This run uses the IHP SG13G2 PDK with a modified .lib file. The gates' delay, capacitance and power values were changed, so the results differ from those of the original IHP SG13G2. The other PDK files (.lef, .gds, wire RC) are unchanged.

--- src/rtl/fetch_pkg.sv ---
// fetch_pkg: types and constants shared by the instruction fetch stage.
//   pc_t             32-bit fetch address
//   fetch_entry_t    {pc, insn} pair buffered for the core
//   EBREAK_INSN      word that stops fetching when FETCH_EBREAK_HALT_EN is defined
//   DEFAULT_RESET_PC first fetch address after reset
package fetch_pkg;

    typedef logic [31:0] pc_t;

    localparam logic [31:0] EBREAK_INSN      = 32'h0010_0073;
    localparam pc_t         DEFAULT_RESET_PC = 32'h8000_0000;

    typedef struct packed {
        pc_t         pc;
        logic [31:0] insn;
    } fetch_entry_t;

endpackage

--- src/rtl/fetch_if.sv ---
// fetch_if: handshake bundle around the fetch stage.
//   redirect_valid/redirect_pc      core -> fetch, PC change request
//   imem_req_valid/ready/addr       fetch -> memory request channel
//   imem_rsp_valid/data             memory -> fetch, in-order, no backpressure
//   inst_valid/ready/data/pc        fetch -> core instruction stream
// master = fetch unit side, slave = memory + core side.
interface fetch_if;
    import fetch_pkg::*;

    logic        redirect_valid;
    pc_t         redirect_pc;
    logic        imem_req_valid;
    logic        imem_req_ready;
    pc_t         imem_req_addr;
    logic        imem_rsp_valid;
    logic [31:0] imem_rsp_data;
    logic        inst_valid;
    logic        inst_ready;
    logic [31:0] inst_data;
    pc_t         inst_pc;

    modport master (
        input  redirect_valid, redirect_pc, imem_req_ready, imem_rsp_valid, imem_rsp_data, inst_ready,
        output imem_req_valid, imem_req_addr, inst_valid, inst_data, inst_pc
    );

    modport slave (
        output redirect_valid, redirect_pc, imem_req_ready, imem_rsp_valid, imem_rsp_data, inst_ready,
        input  imem_req_valid, imem_req_addr, inst_valid, inst_data, inst_pc
    );

endinterface

--- src/rtl/fetch_fifo.sv ---
// fetch_fifo: synchronous FIFO, DEPTH entries (power of two), element type T.
//   push/push_data  write one entry (caller guarantees room, except push+pop when full)
//   pop             drop the head entry (ignored when empty)
//   flush           empty the FIFO; wins over push and pop in the same cycle
//   head            current head entry, combinational from storage
//   count           number of valid entries, 0..DEPTH
module fetch_fifo
    import fetch_pkg::*;
#(
    parameter int  DEPTH = 4,
    parameter type T     = fetch_entry_t
) (
    input  logic                   clk,
    input  logic                   rst_n,
    input  logic                   push,
    input  logic                   pop,
    input  logic                   flush,
    input  T                       push_data,
    output T                       head,
    output logic [$clog2(DEPTH):0] count
);

    localparam int AW = $clog2(DEPTH);
    localparam int CW = AW + 1;

    T              mem [DEPTH];
    logic [AW-1:0] rd_ptr;
    logic [AW-1:0] wr_ptr;
    logic          do_pop;

    assign do_pop = pop && (count != '0);
    assign head   = mem[rd_ptr];

    always_ff @(posedge clk or negedge rst_n) begin
        if (!rst_n) begin
            rd_ptr <= '0;
            wr_ptr <= '0;
            count  <= '0;
            for (int i = 0; i < DEPTH; i++) mem[i] <= '0;
        end else if (flush) begin
            rd_ptr <= '0;
            wr_ptr <= '0;
            count  <= '0;
        end else begin
            if (push) begin
                mem[wr_ptr] <= push_data;
                wr_ptr      <= wr_ptr + AW'(1);
            end
            if (do_pop) rd_ptr <= rd_ptr + AW'(1);
            count <= count + CW'(push) - CW'(do_pop);
        end
    end

endmodule

--- src/rtl/fetch_unit.sv ---
// fetch_unit: instruction fetch stage ahead of the core.
//   clk, rst_n   clock and asynchronous active-low reset
//   bus          fetch_if.master: redirect in, imem request/response, instruction stream out
//   halted       fetch stopped on ebreak
// Optional feature: define FETCH_EBREAK_HALT_EN to stop issuing requests once an
// ebreak word enters the prefetch buffer; otherwise halted is tied low.
module fetch_unit
    import fetch_pkg::*;
#(
    parameter int  DEPTH    = 4,
    parameter pc_t RESET_PC = DEFAULT_RESET_PC
) (
    input  logic    clk,
    input  logic    rst_n,
    fetch_if.master bus,
    output logic    halted
);

    localparam int             CW      = $clog2(DEPTH) + 1;
    localparam logic [CW:0]    CREDITS = (CW + 1)'(DEPTH);

    pc_t           fetch_pc;
    pc_t           rsp_pc;
    logic [CW-1:0] count;
    logic [CW-1:0] outstanding;
    logic [CW-1:0] discard;
    logic [CW:0]   in_use;
    logic          accept;
    logic          buf_push;
    logic          buf_pop;
    fetch_entry_t  buf_head;
    fetch_entry_t  buf_in;

    // Buffered plus in-flight words never exceed DEPTH, so every response has a slot.
    assign in_use             = {1'b0, count} + {1'b0, outstanding};
    assign bus.imem_req_valid = !bus.redirect_valid && !halted && (in_use < CREDITS);
    assign bus.imem_req_addr  = fetch_pc;
    assign accept             = bus.imem_req_valid && bus.imem_req_ready;

    // Responses from before a redirect are swallowed until discard drains.
    assign buf_push = bus.imem_rsp_valid && !bus.redirect_valid && (discard == '0);
    assign buf_pop  = bus.inst_valid && bus.inst_ready;
    assign buf_in   = '{pc: rsp_pc, insn: bus.imem_rsp_data};

    // Pending-PC queue: its occupancy is the outstanding-request count. It is
    // never flushed because discarded responses still have to retire their PC.
    fetch_fifo #(.DEPTH(DEPTH), .T(pc_t)) u_pend (
        .clk       (clk),
        .rst_n     (rst_n),
        .push      (accept),
        .pop       (bus.imem_rsp_valid),
        .flush     (1'b0),
        .push_data (fetch_pc),
        .head      (rsp_pc),
        .count     (outstanding)
    );

    fetch_fifo #(.DEPTH(DEPTH), .T(fetch_entry_t)) u_buf (
        .clk       (clk),
        .rst_n     (rst_n),
        .push      (buf_push),
        .pop       (buf_pop),
        .flush     (bus.redirect_valid),
        .push_data (buf_in),
        .head      (buf_head),
        .count     (count)
    );

    assign bus.inst_valid = (count != '0);
    assign bus.inst_data  = buf_head.insn;
    assign bus.inst_pc    = buf_head.pc;

    always_ff @(posedge clk or negedge rst_n) begin
        if (!rst_n)                  fetch_pc <= RESET_PC;
        else if (bus.redirect_valid) fetch_pc <= bus.redirect_pc;
        else if (accept)             fetch_pc <= fetch_pc + 32'd4;
    end

    // On redirect every request still in flight after this cycle is stale; a
    // response arriving in the redirect cycle itself is already dropped.
    always_ff @(posedge clk or negedge rst_n) begin
        if (!rst_n)                  discard <= '0;
        else if (bus.redirect_valid) discard <= outstanding - CW'(bus.imem_rsp_valid);
        else if (bus.imem_rsp_valid && (discard != '0))
                                     discard <= discard - CW'(1);
    end

`ifdef FETCH_EBREAK_HALT_EN
    always_ff @(posedge clk or negedge rst_n) begin
        if (!rst_n)                  halted <= 1'b0;
        else if (bus.redirect_valid) halted <= 1'b0;
        else if (buf_push && (bus.imem_rsp_data == EBREAK_INSN))
                                     halted <= 1'b1;
    end
`else
    assign halted = 1'b0;
`endif

endmodule
--- src/flat_wrapper.sv ---
// flat-port wrapper written by rule: the top's interface ports become plain ports
module fetch_unit_flat import fetch_pkg::*;
#(
    parameter int  DEPTH    = 4,
    parameter pc_t RESET_PC = DEFAULT_RESET_PC
)
  (clk, rst_n, halted, bus_redirect_valid, bus_redirect_pc, bus_imem_req_ready, bus_imem_rsp_valid, bus_imem_rsp_data, bus_inst_ready, bus_imem_req_valid, bus_imem_req_addr, bus_inst_valid, bus_inst_data, bus_inst_pc);
  fetch_if bus_i ();
  input  logic clk;
  input  logic rst_n;
  output logic halted;
  input wire logic [$bits(bus_i.redirect_valid)-1:0] bus_redirect_valid;
  input wire logic [$bits(bus_i.redirect_pc)-1:0] bus_redirect_pc;
  input wire logic [$bits(bus_i.imem_req_ready)-1:0] bus_imem_req_ready;
  input wire logic [$bits(bus_i.imem_rsp_valid)-1:0] bus_imem_rsp_valid;
  input wire logic [$bits(bus_i.imem_rsp_data)-1:0] bus_imem_rsp_data;
  input wire logic [$bits(bus_i.inst_ready)-1:0] bus_inst_ready;
  output wire logic [$bits(bus_i.imem_req_valid)-1:0] bus_imem_req_valid;
  output wire logic [$bits(bus_i.imem_req_addr)-1:0] bus_imem_req_addr;
  output wire logic [$bits(bus_i.inst_valid)-1:0] bus_inst_valid;
  output wire logic [$bits(bus_i.inst_data)-1:0] bus_inst_data;
  output wire logic [$bits(bus_i.inst_pc)-1:0] bus_inst_pc;
  assign bus_i.redirect_valid = bus_redirect_valid;
  assign bus_i.redirect_pc = bus_redirect_pc;
  assign bus_i.imem_req_ready = bus_imem_req_ready;
  assign bus_i.imem_rsp_valid = bus_imem_rsp_valid;
  assign bus_i.imem_rsp_data = bus_imem_rsp_data;
  assign bus_i.inst_ready = bus_inst_ready;
  assign bus_imem_req_valid = bus_i.imem_req_valid;
  assign bus_imem_req_addr = bus_i.imem_req_addr;
  assign bus_inst_valid = bus_i.inst_valid;
  assign bus_inst_data = bus_i.inst_data;
  assign bus_inst_pc = bus_i.inst_pc;
  fetch_unit #(.DEPTH(DEPTH), .RESET_PC(RESET_PC)) u_core (.clk(clk), .rst_n(rst_n), .bus(bus_i), .halted(halted));
endmodule
--- config.mk ---
export PLATFORM = ihp-sg13g2
export DESIGN_NAME = fetch_unit_flat
export DESIGN_NICKNAME = d
export VERILOG_FILES = /design/src/rtl/fetch_pkg.sv /design/src/rtl/fetch_if.sv /design/src/rtl/fetch_fifo.sv /design/src/rtl/fetch_unit.sv /design/src/flat_wrapper.sv
export SDC_FILE = /design/constraint.sdc
export NUM_CORES = 1
export LEC_CHECK = 0
export BUFFER_PORTS_ARGS = -buffer_cell sg13g2_buf_2
export CORE_MARGIN = 20
export CORE_UTILIZATION = 33
export DETAILED_ROUTE_END_ITERATION = 10
export LIB_FILES = /design/modified/sg13g2_stdcell_typ_1p20V_25C.lib
export SLEW_MARGIN = 25
export SYNTH_ARGS = -nofsm -noshare
export SYNTH_HDL_FRONTEND = slang
export SYNTH_HIERARCHICAL = 1
export SYNTH_SLANG_ARGS = --single-unit
--- constraint.sdc ---
create_clock -name clk -period 1.19 [get_ports clk]
set_input_delay 0.119 -clock clk [delete_from_list [all_inputs] [get_ports clk]]
set_output_delay 0.119 -clock clk [all_outputs]
set_load 0.02 [all_outputs]
--- ihp-sg13g2_excerpts/config.mk ---
# From ihp-sg13g2/config.mk (excerpt)
# The design's config.mk overrides what is set with ?=.
export DONT_USE_CELLS += \
sg13g2_lgcp_1 \
sg13g2_sighold \
sg13g2_slgcp_1 \
sg13g2_dfrbp_2
export MIN_ROUTING_LAYER    ?= Metal2
export MAX_ROUTING_LAYER    ?= Metal5
--- ihp-sg13g2_excerpts/tech.lef ---
# From ihp-sg13g2/lef/sg13g2_tech.lef (excerpt)
LAYER Metal1
  TYPE ROUTING ;
  DIRECTION HORIZONTAL ;
  PITCH 0.42 ;
  WIDTH 0.16 ;
END Metal1
LAYER Metal2
  TYPE ROUTING ;
  DIRECTION VERTICAL ;
  PITCH 0.48 ;
  WIDTH 0.20 ;
END Metal2
LAYER Metal3
  TYPE ROUTING ;
  DIRECTION HORIZONTAL ;
  PITCH 0.42 ;
  WIDTH 0.20 ;
END Metal3
LAYER Metal4
  TYPE ROUTING ;
  DIRECTION VERTICAL ;
  PITCH 0.48 ;
  WIDTH 0.20 ;
END Metal4
LAYER Metal5
  TYPE ROUTING ;
  DIRECTION HORIZONTAL ;
  PITCH 0.42 ;
  WIDTH 0.20 ;
END Metal5
# From ihp-sg13g2/lef/sg13g2_stdcell.lef (excerpt)
SITE CoreSite
  CLASS CORE ;
  SIZE 0.48 BY 3.78 ;
END CoreSite
--- ihp-sg13g2_excerpts/setRC.tcl ---
# From ihp-sg13g2/setRC.tcl (excerpt)
# kohm/um and pF/um, for estimates until the routed wires are extracted.
set_layer_rc -layer Metal2 -resistance 2.53519E-03 -capacitance 1.69121E-04
set_layer_rc -layer Metal3 -resistance 1.54329E-03 -capacitance 1.82832E-04
set_layer_rc -layer Metal4 -resistance 6.31424E-04 -capacitance 1.66454E-04
set_layer_rc -layer Metal5 -resistance 6.84051E-04 -capacitance 8.57431E-05
set_wire_rc -signal -resistance 2.07259E-03 -capacitance 1.73072E-04
set_wire_rc -clock -resistance 2.48603E-03 -capacitance 1.44812E-04
--- ihp-sg13g2_excerpts/modified/cells.lib ---
/* modified .lib: these are not the original PDK's values */
/* Excerpt of the modified library that the flow read. It holds, for a selection of cell families,
   the type with the most instances after synthesis of the first run. Some cells of the worst setup
   path after synthesis of the first run are included. Delay tables are given for some arcs of that
   path, cut to the rows and columns near its slews and loads. Where several tables fit an arc's
   edges, the slowest sets its delay; tables that set no delay on this path are left out. The other
   tables are samples, cut to their first index points. Other cells, attributes and tables are
   omitted. */
/* /design/modified/sg13g2_stdcell_typ_1p20V_25C.lib (modified) */
library (sg13g2_stdcell_typ_1p20V_25C) {
  delay_model : table_lookup;
  capacitive_load_unit (1,pf);
  leakage_power_unit : "1pW";
  time_unit : "1ns";
  voltage_unit : "1V";
  nom_voltage : 1.2;
  power_lut_template (POWER_7x7ds1) {
    variable_1 : input_transition_time;
    variable_2 : total_output_net_capacitance;
  }
  lu_table_template (TIMING_DELAY_7x7ds1) {
    variable_1 : input_net_transition;
    variable_2 : total_output_net_capacitance;
  }
  power_lut_template (passive_POWER_7x1ds1) {
    variable_1 : input_transition_time;
  }
  cell (sg13g2_a22oi_1) {
    area : 10.8486;
    cell_leakage_power : 106.926;
    pin (Y) {
      direction : "output";
      function : "!((A1*A2)+(B1*B2))";
      max_capacitance : 0.3;
      timing () {
        related_pin : "A1";
        timing_sense : negative_unate;
        timing_type : combinational;
        when : "(A2 * B1)";
        cell_rise (TIMING_DELAY_7x7ds1) {
          index_1 ("0.0186, 0.0966, 0.174");
          index_2 ("0.001, 0.0234");
          values ( \
            "0.05029, 0.172562", \
            "0.076286, 0.203536", \
            "0.091745, 0.229318" \
          );
        }
      }
    }
    pin (A1) {
      direction : "input";
      capacitance : 0.00347604;
    }
    pin (A2) {
      direction : "input";
      capacitance : 0.00346717;
    }
    pin (B1) {
      direction : "input";
      capacitance : 0.00340241;
    }
    pin (B2) {
      direction : "input";
      capacitance : 0.00337724;
    }
  }
  cell (sg13g2_and4_1) {
    area : 14.5152;
    cell_leakage_power : 116.97;
    pin (X) {
      direction : "output";
      function : "(A*B*C*D)";
      max_capacitance : 0.3;
      timing () {
        related_pin : "A";
        timing_sense : positive_unate;
        timing_type : combinational;
        cell_rise (TIMING_DELAY_7x7ds1) {
          index_1 ("0.0186, 0.0966, 0.174");
          index_2 ("0.001, 0.0234, 0.039");
          values ( \
            "0.0853373, 0.147487, 0.181663", \
            "0.107895, 0.17056, 0.204675", \
            "0.126319, 0.189671, 0.224014" \
          );
        }
      }
    }
    pin (A) {
      direction : "input";
      capacitance : 0.0021091;
    }
    pin (B) {
      direction : "input";
      capacitance : 0.00222125;
    }
    pin (C) {
      direction : "input";
      capacitance : 0.00221716;
    }
    pin (D) {
      direction : "input";
      capacitance : 0.00222424;
    }
  }
  cell (sg13g2_buf_16) {
    area : 45.36;
    cell_leakage_power : 554.156;
    pin (X) {
      direction : "output";
      function : "A";
      max_capacitance : 4.8;
      internal_power () {
        related_pin : "A";
        rise_power (POWER_7x7ds1) {
          index_1 ("0.0186, 0.0966, 0.174");
          index_2 ("0.001, 0.3744");
          values ( \
            "0.0813047, 0.0904787", \
            "0.0800262, 0.0863937", \
            "0.0813286, 0.0849983" \
          );
        }
      }
    }
    pin (A) {
      direction : "input";
      capacitance : 0.0190959;
    }
  }
  cell (sg13g2_buf_8) {
    area : 23.5872;
    pin (X) {
      direction : "output";
      function : "A";
      max_capacitance : 2.4;
      timing () {
        related_pin : "A";
        timing_sense : positive_unate;
        timing_type : combinational;
        cell_rise (TIMING_DELAY_7x7ds1) {
          index_1 ("0.0186, 0.0966, 0.174, 0.3294");
          index_2 ("0.001, 0.1872, 0.312");
          values ( \
            "0.0508421, 0.117127, 0.157046", \
            "0.0852474, 0.152602, 0.192386", \
            "0.107631, 0.176773, 0.216471", \
            "0.139998, 0.213201, 0.252578" \
          );
        }
      }
    }
    pin (A) {
      direction : "input";
      capacitance : 0.00959367;
    }
  }
  cell (sg13g2_dfrbpq_1) {
    area : 48.9888;
    cell_leakage_power : 331.835;
    pin (Q) {
      direction : "output";
      function : "IQ";
      max_capacitance : 0.3;
      timing () {
        related_pin : "CLK";
        timing_sense : non_unate;
        timing_type : rising_edge;
        cell_fall (TIMING_DELAY_7x7ds1) {
          index_1 ("0.0186, 0.0966");
          index_2 ("0.001, 0.0234, 0.039, 0.0648");
          values ( \
            "0.132685, 0.179841, 0.209609, 0.258739", \
            "0.165029, 0.212294, 0.242179, 0.291283" \
          );
        }
      }
    }
    pin (CLK) {
      direction : "input";
      capacitance : 0.00312974;
      internal_power () {
        rise_power (passive_POWER_7x1ds1) {
          index_1 ("0.0186, 0.0966, 0.174");
          values ( \
            "0.0110468, 0.0106605, 0.0106869" \
          );
        }
      }
    }
    pin (D) {
      direction : "input";
      capacitance : 0.00160417;
    }
    pin (RESET_B) {
      direction : "input";
      capacitance : 0.00574793;
    }
    ff (IQ,IQN) {
      clear : "RESET_B'";
      clocked_on : "CLK";
      next_state : "D";
    }
  }
  cell (sg13g2_inv_1) {
    area : 5.4432;
    cell_leakage_power : 40.9521;
    pin (Y) {
      direction : "output";
      function : "!(A)";
      max_capacitance : 0.3;
    }
    pin (A) {
      direction : "input";
      capacitance : 0.00306817;
    }
  }
  cell (sg13g2_inv_2) {
    area : 7.2576;
    pin (Y) {
      direction : "output";
      function : "!(A)";
      max_capacitance : 0.6;
      timing () {
        related_pin : "A";
        timing_sense : negative_unate;
        timing_type : combinational;
        cell_rise (TIMING_DELAY_7x7ds1) {
          index_1 ("0.0186, 0.0966, 0.174");
          index_2 ("0.001, 0.0468");
          values ( \
            "0.0148419, 0.0699707", \
            "0.0279407, 0.105174", \
            "0.034301, 0.132887" \
          );
        }
      }
    }
    pin (A) {
      direction : "input";
      capacitance : 0.00607212;
    }
  }
  cell (sg13g2_mux2_1) {
    area : 18.144;
    cell_leakage_power : 100.999;
    pin (X) {
      direction : "output";
      function : "(!S*A0)+(S*A1)";
      max_capacitance : 0.3;
      timing () {
        related_pin : "S";
        timing_sense : negative_unate;
        timing_type : combinational;
        when : "(A0 * !A1)";
        cell_fall (TIMING_DELAY_7x7ds1) {
          index_1 ("0.0186, 0.0966");
          index_2 ("0.001, 0.0234");
          values ( \
            "0.0803921, 0.118717", \
            "0.0997554, 0.138038" \
          );
        }
      }
      internal_power () {
        related_pin : "S";
        rise_power (POWER_7x7ds1) {
          index_1 ("0.0186, 0.0966, 0.174");
          index_2 ("0.001, 0.0234, 0.039");
          values ( \
            "0.00853216, 0.00888993, 0.00891578", \
            "0.0084463, 0.00878593, 0.00884082", \
            "0.00841698, 0.00869005, 0.00874795" \
          );
        }
      }
    }
    pin (A0) {
      direction : "input";
      capacitance : 0.00225225;
    }
    pin (A1) {
      direction : "input";
      capacitance : 0.00233653;
    }
    pin (S) {
      direction : "input";
      capacitance : 0.00409075;
    }
  }
  cell (sg13g2_nand2_1) {
    area : 7.2576;
    cell_leakage_power : 45.4975;
    pin (Y) {
      direction : "output";
      function : "!(A*B)";
      max_capacitance : 0.3;
    }
    pin (A) {
      direction : "input";
      capacitance : 0.00225103;
    }
    pin (B) {
      direction : "input";
      capacitance : 0.00232293;
    }
  }
  cell (sg13g2_nand2_2) {
    area : 10.8864;
    pin (Y) {
      direction : "output";
      function : "!(A*B)";
      max_capacitance : 0.6;
      timing () {
        related_pin : "A";
        timing_sense : negative_unate;
        timing_type : combinational;
        cell_fall (TIMING_DELAY_7x7ds1) {
          index_1 ("0.0966, 0.174");
          index_2 ("0.001, 0.0468");
          values ( \
            "0.0433111, 0.151198", \
            "0.0538089, 0.1832" \
          );
        }
      }
    }
    pin (A) {
      direction : "input";
      capacitance : 0.00436146;
    }
    pin (B) {
      direction : "input";
      capacitance : 0.00445624;
    }
  }
  cell (sg13g2_nor2_1) {
    area : 7.2576;
    cell_leakage_power : 46.4372;
    pin (Y) {
      direction : "output";
      function : "!(A+B)";
      max_capacitance : 0.3;
    }
    pin (A) {
      direction : "input";
      capacitance : 0.00294946;
    }
    pin (B) {
      direction : "input";
      capacitance : 0.00283149;
    }
  }
  cell (sg13g2_nor3_2) {
    area : 16.3296;
    pin (Y) {
      direction : "output";
      function : "!(A+B+C)";
      max_capacitance : 0.6;
      timing () {
        related_pin : "C";
        timing_sense : negative_unate;
        timing_type : combinational;
        cell_rise (TIMING_DELAY_7x7ds1) {
          index_1 ("0.0186, 0.0966");
          index_2 ("0.001, 0.0468, 0.078");
          values ( \
            "0.0361124, 0.19775, 0.304792", \
            "0.0542314, 0.220614, 0.328215" \
          );
        }
      }
    }
    pin (A) {
      direction : "input";
      capacitance : 0.0055869;
    }
    pin (B) {
      direction : "input";
      capacitance : 0.00557925;
    }
    pin (C) {
      direction : "input";
      capacitance : 0.00540469;
    }
  }
  cell (sg13g2_o21ai_1) {
    area : 9.072;
    cell_leakage_power : 63.32;
    pin (Y) {
      direction : "output";
      function : "!((A1+A2)*B1)";
      max_capacitance : 0.3;
      timing () {
        related_pin : "A1";
        timing_sense : negative_unate;
        timing_type : combinational;
        cell_rise (TIMING_DELAY_7x7ds1) {
          index_1 ("0.0186, 0.0966, 0.174");
          index_2 ("0.001, 0.0234");
          values ( \
            "0.043447, 0.145358", \
            "0.0619764, 0.166421", \
            "0.0740246, 0.184447" \
          );
        }
      }
    }
    pin (A1) {
      direction : "input";
      capacitance : 0.00387728;
    }
    pin (A2) {
      direction : "input";
      capacitance : 0.00384169;
    }
    pin (B1) {
      direction : "input";
      capacitance : 0.00369107;
    }
  }
  cell (sg13g2_or2_1) {
    area : 9.072;
    pin (X) {
      direction : "output";
      function : "(A+B)";
      max_capacitance : 0.3;
      timing () {
        related_pin : "B";
        timing_sense : positive_unate;
        timing_type : combinational;
        cell_rise (TIMING_DELAY_7x7ds1) {
          index_1 ("0.0186, 0.0966");
          index_2 ("0.001, 0.0234");
          values ( \
            "0.0328801, 0.0742241", \
            "0.0544097, 0.0961928" \
          );
        }
      }
    }
    pin (A) {
      direction : "input";
      capacitance : 0.00199969;
    }
    pin (B) {
      direction : "input";
      capacitance : 0.00186067;
    }
  }
  cell (sg13g2_or3_1) {
    area : 12.7008;
    cell_leakage_power : 70.7153;
    pin (X) {
      direction : "output";
      function : "(A+B+C)";
      max_capacitance : 0.3;
    }
    pin (A) {
      direction : "input";
      capacitance : 0.00210133;
    }
    pin (B) {
      direction : "input";
      capacitance : 0.00204738;
    }
    pin (C) {
      direction : "input";
      capacitance : 0.00194649;
    }
  }
  cell (sg13g2_tielo) {
    area : 7.2576;
    cell_leakage_power : 28.924;
    pin (L_LO) {
      direction : "output";
      function : "0";
    }
  }
  cell (sg13g2_xnor2_1) {
    area : 14.5152;
    cell_leakage_power : 111.017;
    pin (Y) {
      direction : "output";
      function : "!(A^B)";
      max_capacitance : 0.3;
      timing () {
        related_pin : "A";
        timing_sense : non_unate;
        timing_type : combinational;
        cell_rise (TIMING_DELAY_7x7ds1) {
          index_1 ("0.0186, 0.0966, 0.174");
          index_2 ("0.001, 0.0234, 0.039");
          values ( \
            "0.0538521, 0.184551, 0.273584", \
            "0.0811184, 0.216397, 0.30579", \
            "0.0980567, 0.243903, 0.334069" \
          );
        }
      }
    }
    pin (A) {
      direction : "input";
      capacitance : 0.0059591;
    }
    pin (B) {
      direction : "input";
      capacitance : 0.00539361;
    }
  }
}
(results with the modified .lib)
Word level (Yosys, flattened, before mapping)

Cells that the tools add are included.

$add $sub $neg: 12
$lt $le $gt $ge: 7
Multiplexer cells: 21
Bitwise operators: 5
Reductions and logical operators: 20

Operators by type and width:

| cell                    | count |
|---|---|
| $bwmux W256             | 1 |
| $mux W64                | 3 |
| $mux W32                | 5 |
| $bmux W64 S2            | 1 |
| $bwmux W128             | 1 |
| $demux W64 S2           | 1 |
| $bmux W32 S2            | 1 |
| $demux W32 S2           | 1 |
| $add A32 B3 Y32 const B | 1 |
| $ge A3 B3 Y1 const B    | 4 |
| $not A2 Y3              | 4 |
| $logic_and A1 B1 Y1     | 10 |
| $mux W3                 | 3 |
| $reduce_bool A3 Y1      | 3 |
| $sub A3 B1 Y3           | 3 |
| $add A2 B1 Y2 const B   | 4 |
| $mux W2                 | 4 |
| $reduce_bool A2 Y1      | 4 |
| $add A3 B1 Y3           | 2 |
| $lt A3 B1 Y1 const B    | 2 |
| $add A3 B3 Y4           | 1 |
| $lt A4 B3 Y1 const B    | 1 |
| $logic_not A3 Y1        | 1 |
| $sub A3 B1 Y3 const B   | 1 |
| 3 further kinds         | 3 |

Bits in registers: 433
Input bits: 70
Output and inout port bits: 99
Word-level logic and storage cells: 85

Logic depth before layout (Yosys ltp)

Gate-level depths: netlist of the first run.

Depth in word-level cells: 6
Gate-level depth with buffers: 12
Mapped depth without buffers: 7

By module

Netlist of the first run, hierarchy kept.

Modules (own cells, without submodules):

| module                     | instances | cells an instance | area each (µm²) | seq. area each (µm²) |
|---|---|---|---|---|
| fetch_fifo (u_core.u_buf)  | 1         | 671               | 21810.9         | 12884.1 |
| fetch_fifo (u_core.u_pend) | 1         | 358               | 11002.5         | 6613.5 |
| fetch_unit                 | 1         | 264               | 3994.9          | 1714.6 |

Least setup slack after synthesis of the first run

OpenSTA, ideal clock, no wires.

Kind: reg-to-reg
Start point: register u_core.u_pend.count[1]
End point: register u_core/u_pend/mem[26] (netlist bit)
Setup time: 0.101 ns
Arrival: 1.189 ns
Required time: 1.089 ns
Setup slack: -0.100 ns
Stages on the path, launching flop included: 12
Path buffers: 4
Period minus slack after synthesis: 1.290 ns
Cells stage by stage: dfrbpq_1 -> a22oi_1 -> or2_1 -> buf_1 -> nand2_2 -> inv_2 -> buf_8 -> nand2b_1 -> buf_4 -> nor3_2 -> buf_8 -> mux2_1

Word-level cells in the longest chain between the ends: 4

RTL lines:

| item                          | line             | RTL |
|---|---|---|
| start, declared               | fetch_fifo.sv:20 | `output logic [$clog2(DEPTH):0] count` |
| start signal, assigned        | fetch_fifo.sv:50 | `count <= count + CW'(push) - CW'(do_pop);` |
| $add A3 B3 Y4                 | fetch_unit.sv:35 | `assign in_use = {1'b0, count} + {1'b0, outstanding};` |
| $lt A4 B3 Y1                  | fetch_unit.sv:36 | `assign bus.imem_req_valid = !bus.redirect_valid && !halted && (in_use < CREDITS);` |
| $logic_and A1 B1 Y1           | fetch_unit.sv:36 |  |
| $logic_and A1 B1 Y1           | fetch_unit.sv:38 | `assign accept = bus.imem_req_valid && bus.imem_req_ready;` |
| net u_core.accept             | fetch_unit.sv:28 | `logic accept;` |
| end signal, assigned by index | fetch_fifo.sv:46 | `mem[wr_ptr] <= push_data;` |
| end, declared                 | fetch_fifo.sv:26 | `T mem [DEPTH];` |

The timed path passes the listed nets, and every way through them passes these cells.
A chain may end at the register's enable or synchronous reset.

Worst setup path in the final report of the first run

Start point: register u_core.discard[0]
End point: register u_core/u_buf/mem[19] (netlist bit)

Word-level cells in the longest chain between the ends: 3

RTL lines:

| item                          | line             | RTL |
|---|---|---|
| start, declared               | fetch_unit.sv:26 | `logic [CW-1:0] discard;` |
| start signal, assigned        | fetch_unit.sv:83 | `else if (bus.redirect_valid) discard <= outstanding - CW'(bus.imem_rsp_valid);` |
| start signal, assigned        | fetch_unit.sv:85 | `discard <= discard - CW'(1);` |
| $logic_not A3 Y1              | fetch_unit.sv:41 | `assign buf_push = bus.imem_rsp_valid && !bus.redirect_valid && (discard == '0);` |
| $logic_and A1 B1 Y1           | fetch_unit.sv:41 |  |
| net u_core.buf_push           | fetch_unit.sv:29 | `logic buf_push;` |
| $reduce_and A2 Y1 (no line)   | n/a              |  |
| end signal, assigned by index | fetch_fifo.sv:46 |  |
| end, declared                 | fetch_fifo.sv:26 |  |

The timed path passes the listed nets, and every way through them passes these cells.

Cells and area after synthesis of the first run, for the excerpt's cell types

Cells by type:

| library cell     | count | area of all instances (µm²) |
|---|---|---|
| dfrbpq_1         | 433   | 21212.2 |
| mux2_1           | 396   | 7185.0 |
| nand2_1          | 34    | 246.8 |
| nor2_1           | 30    | 217.7 |
| buf_16           | 26    | 1179.4 |
| inv_1            | 23    | 125.2 |
| o21ai_1          | 21    | 190.5 |
| buf_8            | 17    | 401.0 |
| a22oi_1          | 11    | 119.3 |
| nor3_2           | 10    | 163.3 |
| xnor2_1          | 9     | 130.6 |
| and4_1           | 8     | 116.1 |
| or3_1            | 8     | 101.6 |
| or2_1            | 2     | 18.1 |
| nand2_2          | 1     | 10.9 |
| inv_2            | 1     | 7.3 |
| tielo            | 1     | 7.3 |
| other types (23) | 262   | 5376.1 |
| total            | 1293  | 36808.3 |

Worst setup path after synthesis of the first run, arc by arc

OpenSTA, ideal clock, no wires.

Kind: reg-to-reg
Launch clock arrival: 0.0000 ns

Arcs:

| library cell | arc    | transitions | slew at the input (ns) | load capacitance (pF) | arc delay (ns) |
|---|---|---|---|---|---|
| dfrbpq_1     | CLK->Q | rise->fall  | 0.0000                 | 0.0296                | 0.1840 |
| a22oi_1      | A1->Y  | fall->rise  | 0.0836                 | 0.0048                | 0.0934 |
| or2_1        | B->X   | rise->rise  | 0.0802                 | 0.0026                | 0.0528 |
| buf_1        | A->X   | rise->rise  | 0.0148                 | 0.0248                | 0.1070 |
| nand2_2      | A->Y   | rise->fall  | 0.0994                 | 0.0293                | 0.1109 |
| inv_2        | A->Y   | fall->rise  | 0.0946                 | 0.0199                | 0.0592 |
| buf_8        | A->X   | rise->rise  | 0.0495                 | 0.0287                | 0.0744 |
| nand2b_1     | B->Y   | rise->fall  | 0.0265                 | 0.0040                | 0.0471 |
| buf_4        | A->X   | fall->fall  | 0.0344                 | 0.0210                | 0.0763 |
| nor3_2       | C->Y   | fall->rise  | 0.0286                 | 0.0375                | 0.1678 |
| buf_8        | A->X   | rise->rise  | 0.2075                 | 0.0413                | 0.1298 |
| mux2_1       | S->X   | rise->fall  | 0.0382                 | 0.0016                | 0.0863 |

Arrival: 1.1891 ns
Required time: 1.0887 ns
Setup slack: -0.1004 ns

(results with the modified .lib)
==> results.cfg, run 1 <==
[grt]
antenna_found_initial = 0
grtUsageTotal_pct = 6.60
overflow = 0
grt_pass1_wl_mm = 107
grt_start_max_net_pins = 11
grt_pass1_vias = 13900

[final_layout]
antenna_cells = 0
drive_above_1_share_pct = 22.4
utilization_pct = 40.2
nNetsFinal = 1864
instances_no_fill = 1795
area_delta_synth_final_pct = 19.8

[synthesis]
yosys-top-cells-count = dfrbpq_1 (433), mux2_1 (396), mux4_1 (96)
yosys.area_share.simple_pct = 5.13
yosys_warnings = 6
yosysMostFrequentCell = dfrbpq_1
synth_seq_cells = 433
yosys_most_used_dff = dfrbpq_1
yosys.cell_types.count = 40
synth_comb_area_leader = multiplexers
synth_xor_area_share_pct = 0.513
syn_inst = 1293
synthMuxAreaShare_pct = 29.5
synth_compound_gate_area_share_pct = 1.57
synth_area_leaders = dfrbpq_1 (58%), mux2_1 (20%), mux4_1 (9.9%), buf_16 (3.2%), buf_8 (1.1%)
seq_area_frac_synth_pct = 57.6
synth_area_sq_mm = 0.0368
avgSynthCellArea_sq_um = 28.5
yosysTopAreaCellShare_pct = 57.6
yosysTopAreaCell = dfrbpq_1

[placement]
gp_congestion = 0.500
dp.cells = 1657
place_ws_ps = -50.5
post-dp-hpwl_mm = 54.3
placement.io_buffers = 167

[floorplanning]
n_tap_cell = 0
rows = 87
ios = 169
fp.dieArea_sq_mm = 0.140
die_w_um = 374
initial_core_util_pct = 33.6
die_h_um = 374
core_sq_mm = 0.110

[worst_setup_path]
worstPathArrival_ps = 1340
r2r_setup_slack_ps = 20
cp.required_ps = 1360
ff2ff_path_depth = 8
cp_max_fo = 8
reg2reg_to = u_core/u_buf/mem[19]
r2r_start = u_core/discard[0]
endpoint_kind = flop
crit_path_start_kind = flop
critPathKind = reg2reg

[detailed_routing]
viasPerCell = 6.87
wl_per_cell_um = 40.0
drt_iter0_drc = 469
post-route-drc-count = 0
ant_nets = 0
via_count = 12300
drt_pass1_iterations = 5
wirelength_mm = 71.8

[clock_tree]
clock-root-buffer = buf_16
cts.sink_count = 433
path_clk_slew_ps = 20
cts_tree = built
clkLatencyLatePin_ps = 270
clockBufferDepth = 3
htreeDepth = 3
cts_inserted_buffers = 64

[min_path]
min_to = u_core/bus.imem_req_addr[27]
min_path_cells = 3
holdCritPathClass = in2reg
min-delay-start = bus_redirect_pc[27]

[timing]
fin_crit_ps = 1170
setup_tns_ps = 0
period_share_pct = 98.6
drv_fanout = 0
setup_violations = 0
fin_skew_ps = 7.66
tightest_slew_ps = 255
hold_viol = 0
setup_slack_ps = 16.9
maxSlewHeadroom_pct = 89.8
rsz0062_at_grt = true
fmax_ghz = 0.852
report.final.slew_viol_count = 0
worst_hold_slack_ps = 40.2

[flow_run]
cap_violations = 0

[status]
status = finished clean

[power_and_ir_drop]
ir_drop_mv = 13.6
powerDensity_mw_per_mm2 = 968
p_leak_uw = 2.24
-- registers in the layout, indices dropped and copies added, names as in the netlist --
name / count
u_core/u_pend/rd_ptr: 2
u_core/u_buf/rd_ptr: 2
u_core/u_pend/wr_ptr: 2
u_core/u_buf/wr_ptr: 2
u_core/discard: 3
u_core/bus.imem_req_addr: 32
u_core/u_pend/count: 3
u_core/u_buf/count: 3
u_core/u_pend/mem: 128
u_core/u_buf/mem: 256
-- power breakdown --
part | switching [uW] | internal (uW)
Sequential | 738 | 22700
Combinational | 2580 | 3030
Clock | 4670 | 8960
Total | 7980 | 34700
-- cell families after synthesis --
family / Yosys count
other cells: 1
mux: 492
buf+inv: 108
compound gates: 54
simple gates: 192
xor+xnor: 13
flops: 433
-- critical path, cell delays in order (launching register included) --
cell and delay [ps]:
dfrbpq_2 160, nand2b_2 130, nor4_2 110, nand2b_2 110, buf_8 100, nor3_2 140
buf_8 150, buf_16 80, mux2_1 90
-- what timing repair did --
action | 4_1_cts | 5_1_grt
endpoints found under the hold margin | 150 | 0
pin swaps | 0 | 7
setup buffers | 0 | 17
endpoints found under the setup margin | 227 | 318
resized for setup | 11 | 59
hold buffers | 54 | 0
-- metrics by stage --
step	total power, uW	area (sq um)
6_report	42700	44100
5_1_grt	44000	44100
4_1_cts	42900	43300
3_5_place_dp	29200	39400
3_3_place_gp	29000	39400
2_1_floorplan	26600	36900
-- final cells by class --
type | count | area, sq um
Clock inverter | 1 | 5.44
Inverter | 24 | 132
Sequential cell | 433 | 21200
Tie cell | 2 | 14.5
Timing Repair Buffer | 518 | 6210
Multi-Input combinational cell | 751 | 13500
Clock buffer | 66 | 2990
Fill cell | 6243 | 65600
-- worst max path at each step --
| stage | startpoint | end | slack (ps) | cells past startpoint |
|---|---|---|---|---|
| finish | u_core/discard[0] | u_core/u_buf/mem[19] | 20 | 8 |
| global route | u_core/discard[0] | u_core/u_buf/mem[19] | -50 | 8 |
| CTS | u_core/u_buf/rd_ptr[0] | bus_inst_data[13] | 0.7 | 5 |
| detailed placement | bus_imem_rsp_valid | u_core/u_buf/mem[41] | -50 | 9 |
| global placement | bus_imem_rsp_valid | u_core/u_buf/mem[101] | -50 | 9 |
| floorplan | bus_redirect_valid | u_core/u_pend/mem[26] | -70 | 12 |
-- cells in the final DEF, fill, tap and decap left out, types with 30 or more instances in the layout --
| cell | count |
|---|---|
| buf_16 | 82 |
| buf_8 | 49 |
| buf_1 | 152 |
| buf_2 | 228 |
| mux4_1 | 96 |
| mux2_1 | 396 |
| dfrbpq_1 | 430 |
| dlygate4sd3_1 | 54 |
| nand2_1 | 34 |
| nor2_1 | 30 |
-- routing by layer --
layer / GRT usage [%] / routed length [um] / share of wire, % / vias up
Metal5: 0 / 0 / 0 / -
Metal2: 15.6 / 37700 / 53 / 5929
Metal4: 0.0302 / 801 / 1.1 / 0
Metal3: 11.2 / 33300 / 46 / 123
Metal1: - / - / - / 6275
Note: power is estimated with default switching activity, not from simulation.
==> run 2: changes to the inputs <==
--- a/config.mk
+++ b/config.mk
@@ -10,6 +10,7 @@
 export CORE_UTILIZATION = 33
 export DETAILED_ROUTE_END_ITERATION = 10
 export LIB_FILES = /design/modified/sg13g2_stdcell_typ_1p20V_25C.lib
+export PLACE_DENSITY_LB_ADDON = 0.15
 export SLEW_MARGIN = 25
 export SYNTH_ARGS = -nofsm -noshare
 export SYNTH_HDL_FRONTEND = slang
(results with the modified .lib)
==> run 2 against run 1 <==
  * Sequential power about the same
  * Non-clock buffer count shrank 13
  * Count of clock-buffer cells in the layout stayed put
  * Utilization fell by 0.40 points
  * First-iteration DRC count is 12% higher
  * Via count is 2.2% lower
  * Critical path depth shrank 1
  * Combinational power hardly changed
  * Setup slack improved by 35 ps
  * Sequential share of layout area grew 0.49 points
  * Global-route usage barely moved
  * Largest cell class unchanged
  * Worst hold slack better by 13 ps
==> results.cfg, run 2 (synthesized netlist as in run 1, its figures left out) <==
[worst_setup_path]
critical-path-max-stage-delay_ps = 190
critPathKind = reg2reg
cp.required_ps = 1360
cp_max_fo = 5
worstPathArrival_ps = 1310
slowest_stage = dfrbpq_1
ff2ff_path_depth = 7
cp_common_cell = nand4_1
crit_path_start_kind = flop
endpoint_kind = flop
path_cells = nand4_1 > buf_2 > nor4_2 > nand4_1 > buf_1 > nor3_2 > mux2_1

[clock_tree]
cts_inserted_buffers = 64
htreeDepth = 3
clock-root-buffer = buf_16
path_clk_slew_ps = 20
clkLatencyLatePin_ps = 270
cts.sink_count = 433
cts_tree = built
clockBufferDepth = 3

[floorplanning]
initial_core_util_pct = 33.6
n_tap_cell = 0
die_h_um = 374
ios = 169
rows = 87
fp.dieArea_sq_mm = 0.140
die_w_um = 374
core_sq_mm = 0.110

[status]
status = finished clean

[detailed_routing]
wl_per_cell_um = 40.1
drt_pass1_iterations = 4
drt_iter0_drc = 524
post-route-drc-count = 0
ant_nets = 0
via_count = 12100
viasPerCell = 6.76
wirelength_mm = 71.4

[power_and_ir_drop]
p_comb_share_pct = 13.1
pwr-share-seq_pct = 54.9
power.switching_uw = 7910
p_int_uw = 34700
ir_drop_mv = 9.33
p_leak_uw = 2.24
swShare_pct = 18.6
powerDensity_mw_per_mm2 = 976
clkPwrFrac_pct = 32.0

[final_layout]
drive_above_1_share_pct = 22.1
regMostFlops = u_core/u_buf/mem
antenna_cells = 0
nNetsFinal = 1851
instances_no_fill = 1782
final_common_cell = dfrbpq_1
area_delta_synth_final_pct = 18.6
utilization_pct = 39.8
final_cell_mix = dfrbpq_1 (430), mux2_1 (396), buf_2 (221), buf_1 (143), mux4_1 (96)
largest_reg_flops = 256

[min_path]
holdCritPathClass = in2reg
min_path_cells = 3

[timing]
report.final.slew_viol_count = 0
fin_crit_ps = 1140
setup_violations = 0
period_share_pct = 95.7
setup_slack_ps = 51.5
hold_viol = 0
tightest_slew_ps = 258
fmax_ghz = 0.878
drv_fanout = 0
fin_skew_ps = 7.48
maxSlewHeadroom_pct = 89.7

[placement]
dp.cells = 1653
placement.io_buffers = 167
post-dp-hpwl_mm = 53.3
place_ws_ps = 37.8
gp_congestion = 0.499

[grt]
grt_pass1_vias = 13800
grt_pass1_wl_mm = 107
grt_start_max_net_pins = 11
grtUsageTotal_pct = 6.64
overflow = 0
antenna_found_initial = 0

[flow_run]
cap_violations = 0
run 2: changes by cell type in the layout (fill, tap and decap cells not counted), sizes merged:
cell	previous run	this run
buf	530	516
dlygate4sd3	54	55
run 2: layout make-up:
cell class	count	area (sq um)
Clock buffer	66	2990
Sequential cell	433	21200
Timing Repair Buffer	505	5790
Multi-Input combinational cell	751	13500
Inverter	24	132
Fill cell	6346	66100
Clock inverter	1	5.44
Tie cell	2	14.5
run 2: power by group through the flow:
stage | sequential (uW) | combinational (uW) | clock, uW
2_1_floorplan | 23400 | 3280 | 0
3_3_place_gp | 23500 | 5580 | 0
3_5_place_dp | 23500 | 5610 | 0
4_1_cts | 23400 | 5760 | 13800
5_1_grt | 23500 | 6140 | 14300
6_report | 23400 | 5580 | 13600
run 2: worst paths after layout:
kind	slack, ps	end	start
max	50	u_core/bus.imem_req_addr[25]	u_core/bus.imem_req_addr[9]
min	50	u_core/bus.imem_req_addr[17]	bus_redirect_pc[17]
max reg2reg	50	u_core/bus.imem_req_addr[25]	u_core/bus.imem_req_addr[9]
min reg2reg	230	u_core/u_pend/mem[39]	u_core/u_pend/mem[39]
max in group asynchronous	530	u_core/u_buf/mem[71]	rst_n
min in group asynchronous	170	u_core/u_buf/mem[60]	rst_n
run 2: timing repair:
| action | in CTS | in global routing |
|---|---|---|
| hold endpoints to repair | 151 | 0 |
| setup buffers | 0 | 7 |
| hold buffers | 55 | 0 |
| pin swaps | 0 | 4 |
| endpoints found under the setup margin | 48 | 37 |
| resized for setup | 16 | 8 |
run 2: critical path, delay by kind of cell, from the launching register on:
family	cells	cell delay, ps
muxes	1	90
buffers and inverters	2	230
DFF	1	190
and+or+nand+nor	4	520
run 2: metrics by stage:
stage / setup TNS (ps) / total power [uW] / hold slack [ps] / instance area, sq um
2_1_floorplan: -7050 / 26600 / 198 / 36900
3_3_place_gp: 0 / 29100 / 229 / 39600
3_5_place_dp: 0 / 29100 / 229 / 39600
4_1_cts: -51.4 / 43000 / 2.94 / 43500
5_1_grt: -3.78 / 44000 / 7.78 / 43700
6_report: 0 / 42600 / 53.5 / 43700
run 2: routing by layer:
metal	track usage (%)	vias up	wire length, um
Metal1	-	6245	-
Metal2	15.0	5749	36000
Metal3	11.8	56	35100
Metal4	0	0	328
Metal5	0	-	0
==> run 3: changes to the inputs <==
--- a/config.mk
+++ b/config.mk
@@ -9,8 +9,10 @@
 export CORE_MARGIN = 20
 export CORE_UTILIZATION = 33
 export DETAILED_ROUTE_END_ITERATION = 10
+export HOLD_SLACK_MARGIN = 0.15
 export LIB_FILES = /design/modified/sg13g2_stdcell_typ_1p20V_25C.lib
 export PLACE_DENSITY_LB_ADDON = 0.15
+export SETUP_SLACK_MARGIN = 0.2
 export SLEW_MARGIN = 25
 export SYNTH_ARGS = -nofsm -noshare
 export SYNTH_HDL_FRONTEND = slang
(results with the modified .lib)
==> run 3 against run 2 <==
  * Sequential cell count is the same
  * Global-route usage grew 0.16 points
  * Critical path depth up 2
  * Die area stayed put
  * Final area increased by 9.2%
  * Worst hold slack better by 140 ps
  * Via count rose by 2.8%
  * First-iteration DRC count shrank 28%
  * Setup slack gained 34 ps
  * Cell count rose by 5.6%
  * Routed wire length is 3.0% higher
  * Combinational power grew 26%
  * Largest cell class unchanged
==> results.cfg, run 3 (synthesized netlist as in run 1, its figures left out) <==
[status]
status = finished clean

[clock_tree]
clockBufferDepth = 3
clock-root-buffer = buf_16
cts.sink_count = 433
clkLatencyLatePin_ps = 270
path_clk_slew_ps = 20
htreeDepth = 3
cts_inserted_buffers = 64
cts_tree = built

[timing]
tightest_slew_ps = 228
drv_fanout = 0
report.final.slew_viol_count = 0
fin_skew_ps = 8.06
fin_crit_ps = 1100
fmax_ghz = 0.905
rsz0062_at_grt = true
maxSlewHeadroom_pct = 90.9
hold_viol = 0
period_share_pct = 92.8
setup_slack_ps = 85.6
setup_violations = 0

[detailed_routing]
via_count = 12400
ant_nets = 0
drt-metal2-wl_mm = 38.4
drt_pass1_iterations = 4
wl_metal4_um = 177
wl_per_cell_um = 39.1
wirelength_mm = 73.6
post-route-drc-count = 0
top_layer_used = Metal4
wl_metal3_mm = 35.0
viasPerCell = 6.58
drt_iter0_drc = 378

[grt]
grt_pass1_vias = 14100
antenna_found_initial = 0
overflow = 0
grt_start_max_net_pins = 11
grt_pass1_wl_mm = 110
grtUsageTotal_pct = 6.79

[min_path]
holdCritPathClass = in2async

[placement]
gp_congestion = 0.509
post-dp-hpwl_mm = 53.0
placement.io_buffers = 167
dp.cells = 1645
place_ws_ps = -87.4

[final_layout]
final_common_cell = dfrbpq_1
fillCellCount = 6085
nNetsFinal = 1951
drive_above_1_share_pct = 27.5
instances_no_fill = 1882
antenna_cells = 0
regMostFlops = u_core/u_buf/mem
final_cell_mix = dfrbpq_1 (416), mux2_1 (396), buf_2 (203), buf_1 (139), buf_16 (123)
area_delta_synth_final_pct = 29.5
largest_reg_flops = 256
utilization_pct = 43.5

[worst_setup_path]
worstPathArrival_ps = 1280
endpoint_kind = flop
slowest_stage = dfrbpq_1
cp_max_fo = 8
critPathKind = reg2reg
cp.required_ps = 1360
path_cells = nand2b_2 > nor4_2 > nand2b_2 > buf_8 > nor3_2 > buf_8 > buf_8 > buf_16 > mux2_1
critical-path-max-stage-delay_ps = 150
path_buf_inv = 4
crit_path_start_kind = flop
cp_common_cell = buf_8
crit_family = simple AND/OR/NAND/NOR gates

[floorplanning]
rows = 87
n_tap_cell = 0
die_h_um = 374
core_sq_mm = 0.110
ios = 169
initial_core_util_pct = 33.6
die_w_um = 374
fp.dieArea_sq_mm = 0.140

[flow_run]
cap_violations = 0

[power_and_ir_drop]
powerDensity_mw_per_mm2 = 926
p_leak_uw = 2.16
ir_drop_mv = 43.8
finalPower_uw = 44200
==> run 3: changes by cell type in the layout (fill, tap and decap cells not counted), moves of 14 or more <==
cell / before / now
dfrbpq_1: 430 / 416
buf_16: 69 / 123
buf_4: 27 / 13
buf_2: 221 / 203
dlygate4sd3_1: 55 / 72
buf_8: 56 / 121
dfrbpq_2: 3 / 17
==> run 3: worst reg2reg max path, stage delays in order, from the launching register on <==
cell and delay [ps]:
dfrbpq_1 150, nand2b_2 100, nor4_2 120, nand2b_2 70
buf_8 80, nor3_2 120, buf_8 130, buf_8 80
buf_16 60, mux2_1 90
==> run 3: power breakdown <==
group | switching (uW) | internal [uW] | total, uW
clock network | 4770 | 8960 | 13700
registers | 704 | 22700 | 23400
logic | 2740 | 4270 | 7010
total | 8210 | 35900 | 44200
==> run 3: final cells by class <==
type	instances	area [sq um]	area share [%]
inverter	24	132	0.278
multi-input combinational	751	13600	28.6
clock buffer	66	2990	6.28
tie	2	14.5	0.0304
clock inverter	1	5.44	0.0114
timing repair buffer	605	9650	20.3
sequential	433	21200	44.6
==> run 3: routing by layer <==
layer	vias up	GRT usage, %
Metal1	6450	-
Metal2	5893	15.8
Metal3	40	11.7
Metal4	0	0
Metal5	-	0
==> run 3: path summary, 6_finish.rpt <==
kind	slack (ps)	depth (start not counted)	to	startpoint
worst max-delay path	90	9	u_core/u_buf/mem[167]	u_core/discard[0]
worst min-delay path	190	2	u_core/u_pend/mem[81]	rst_n
worst max register to register	90	9	u_core/u_buf/mem[167]	u_core/discard[0]
worst min register to register	230	1	u_core/u_pend/mem[54]	u_core/u_pend/mem[54]
max in group asynchronous	520	5	u_core/u_buf/mem[240]	rst_n
min in group clk	210	6	u_core/bus.imem_req_addr[7]	bus_imem_req_ready
==> run 3: timing repair <==
action	4_1_cts	5_1_grt
hold buffers	70	3
pin swaps	28	39
endpoints found under the hold margin	167	2
setup endpoints to repair	466	490
setup buffers	71	27
resized for setup	236	64
==> run 3: per-stage QoR <==
step / TNS (ps) / instance area [sq um] / hold slack [ps]
CTS: 0 / 46900 / 155
detailed placement: -6250 / 39500 / 229
floorplan: -7040 / 36900 / 198
global placement: -1040 / 39500 / 228
global route: 0 / 47700 / 164
finish: 0 / 47700 / 189
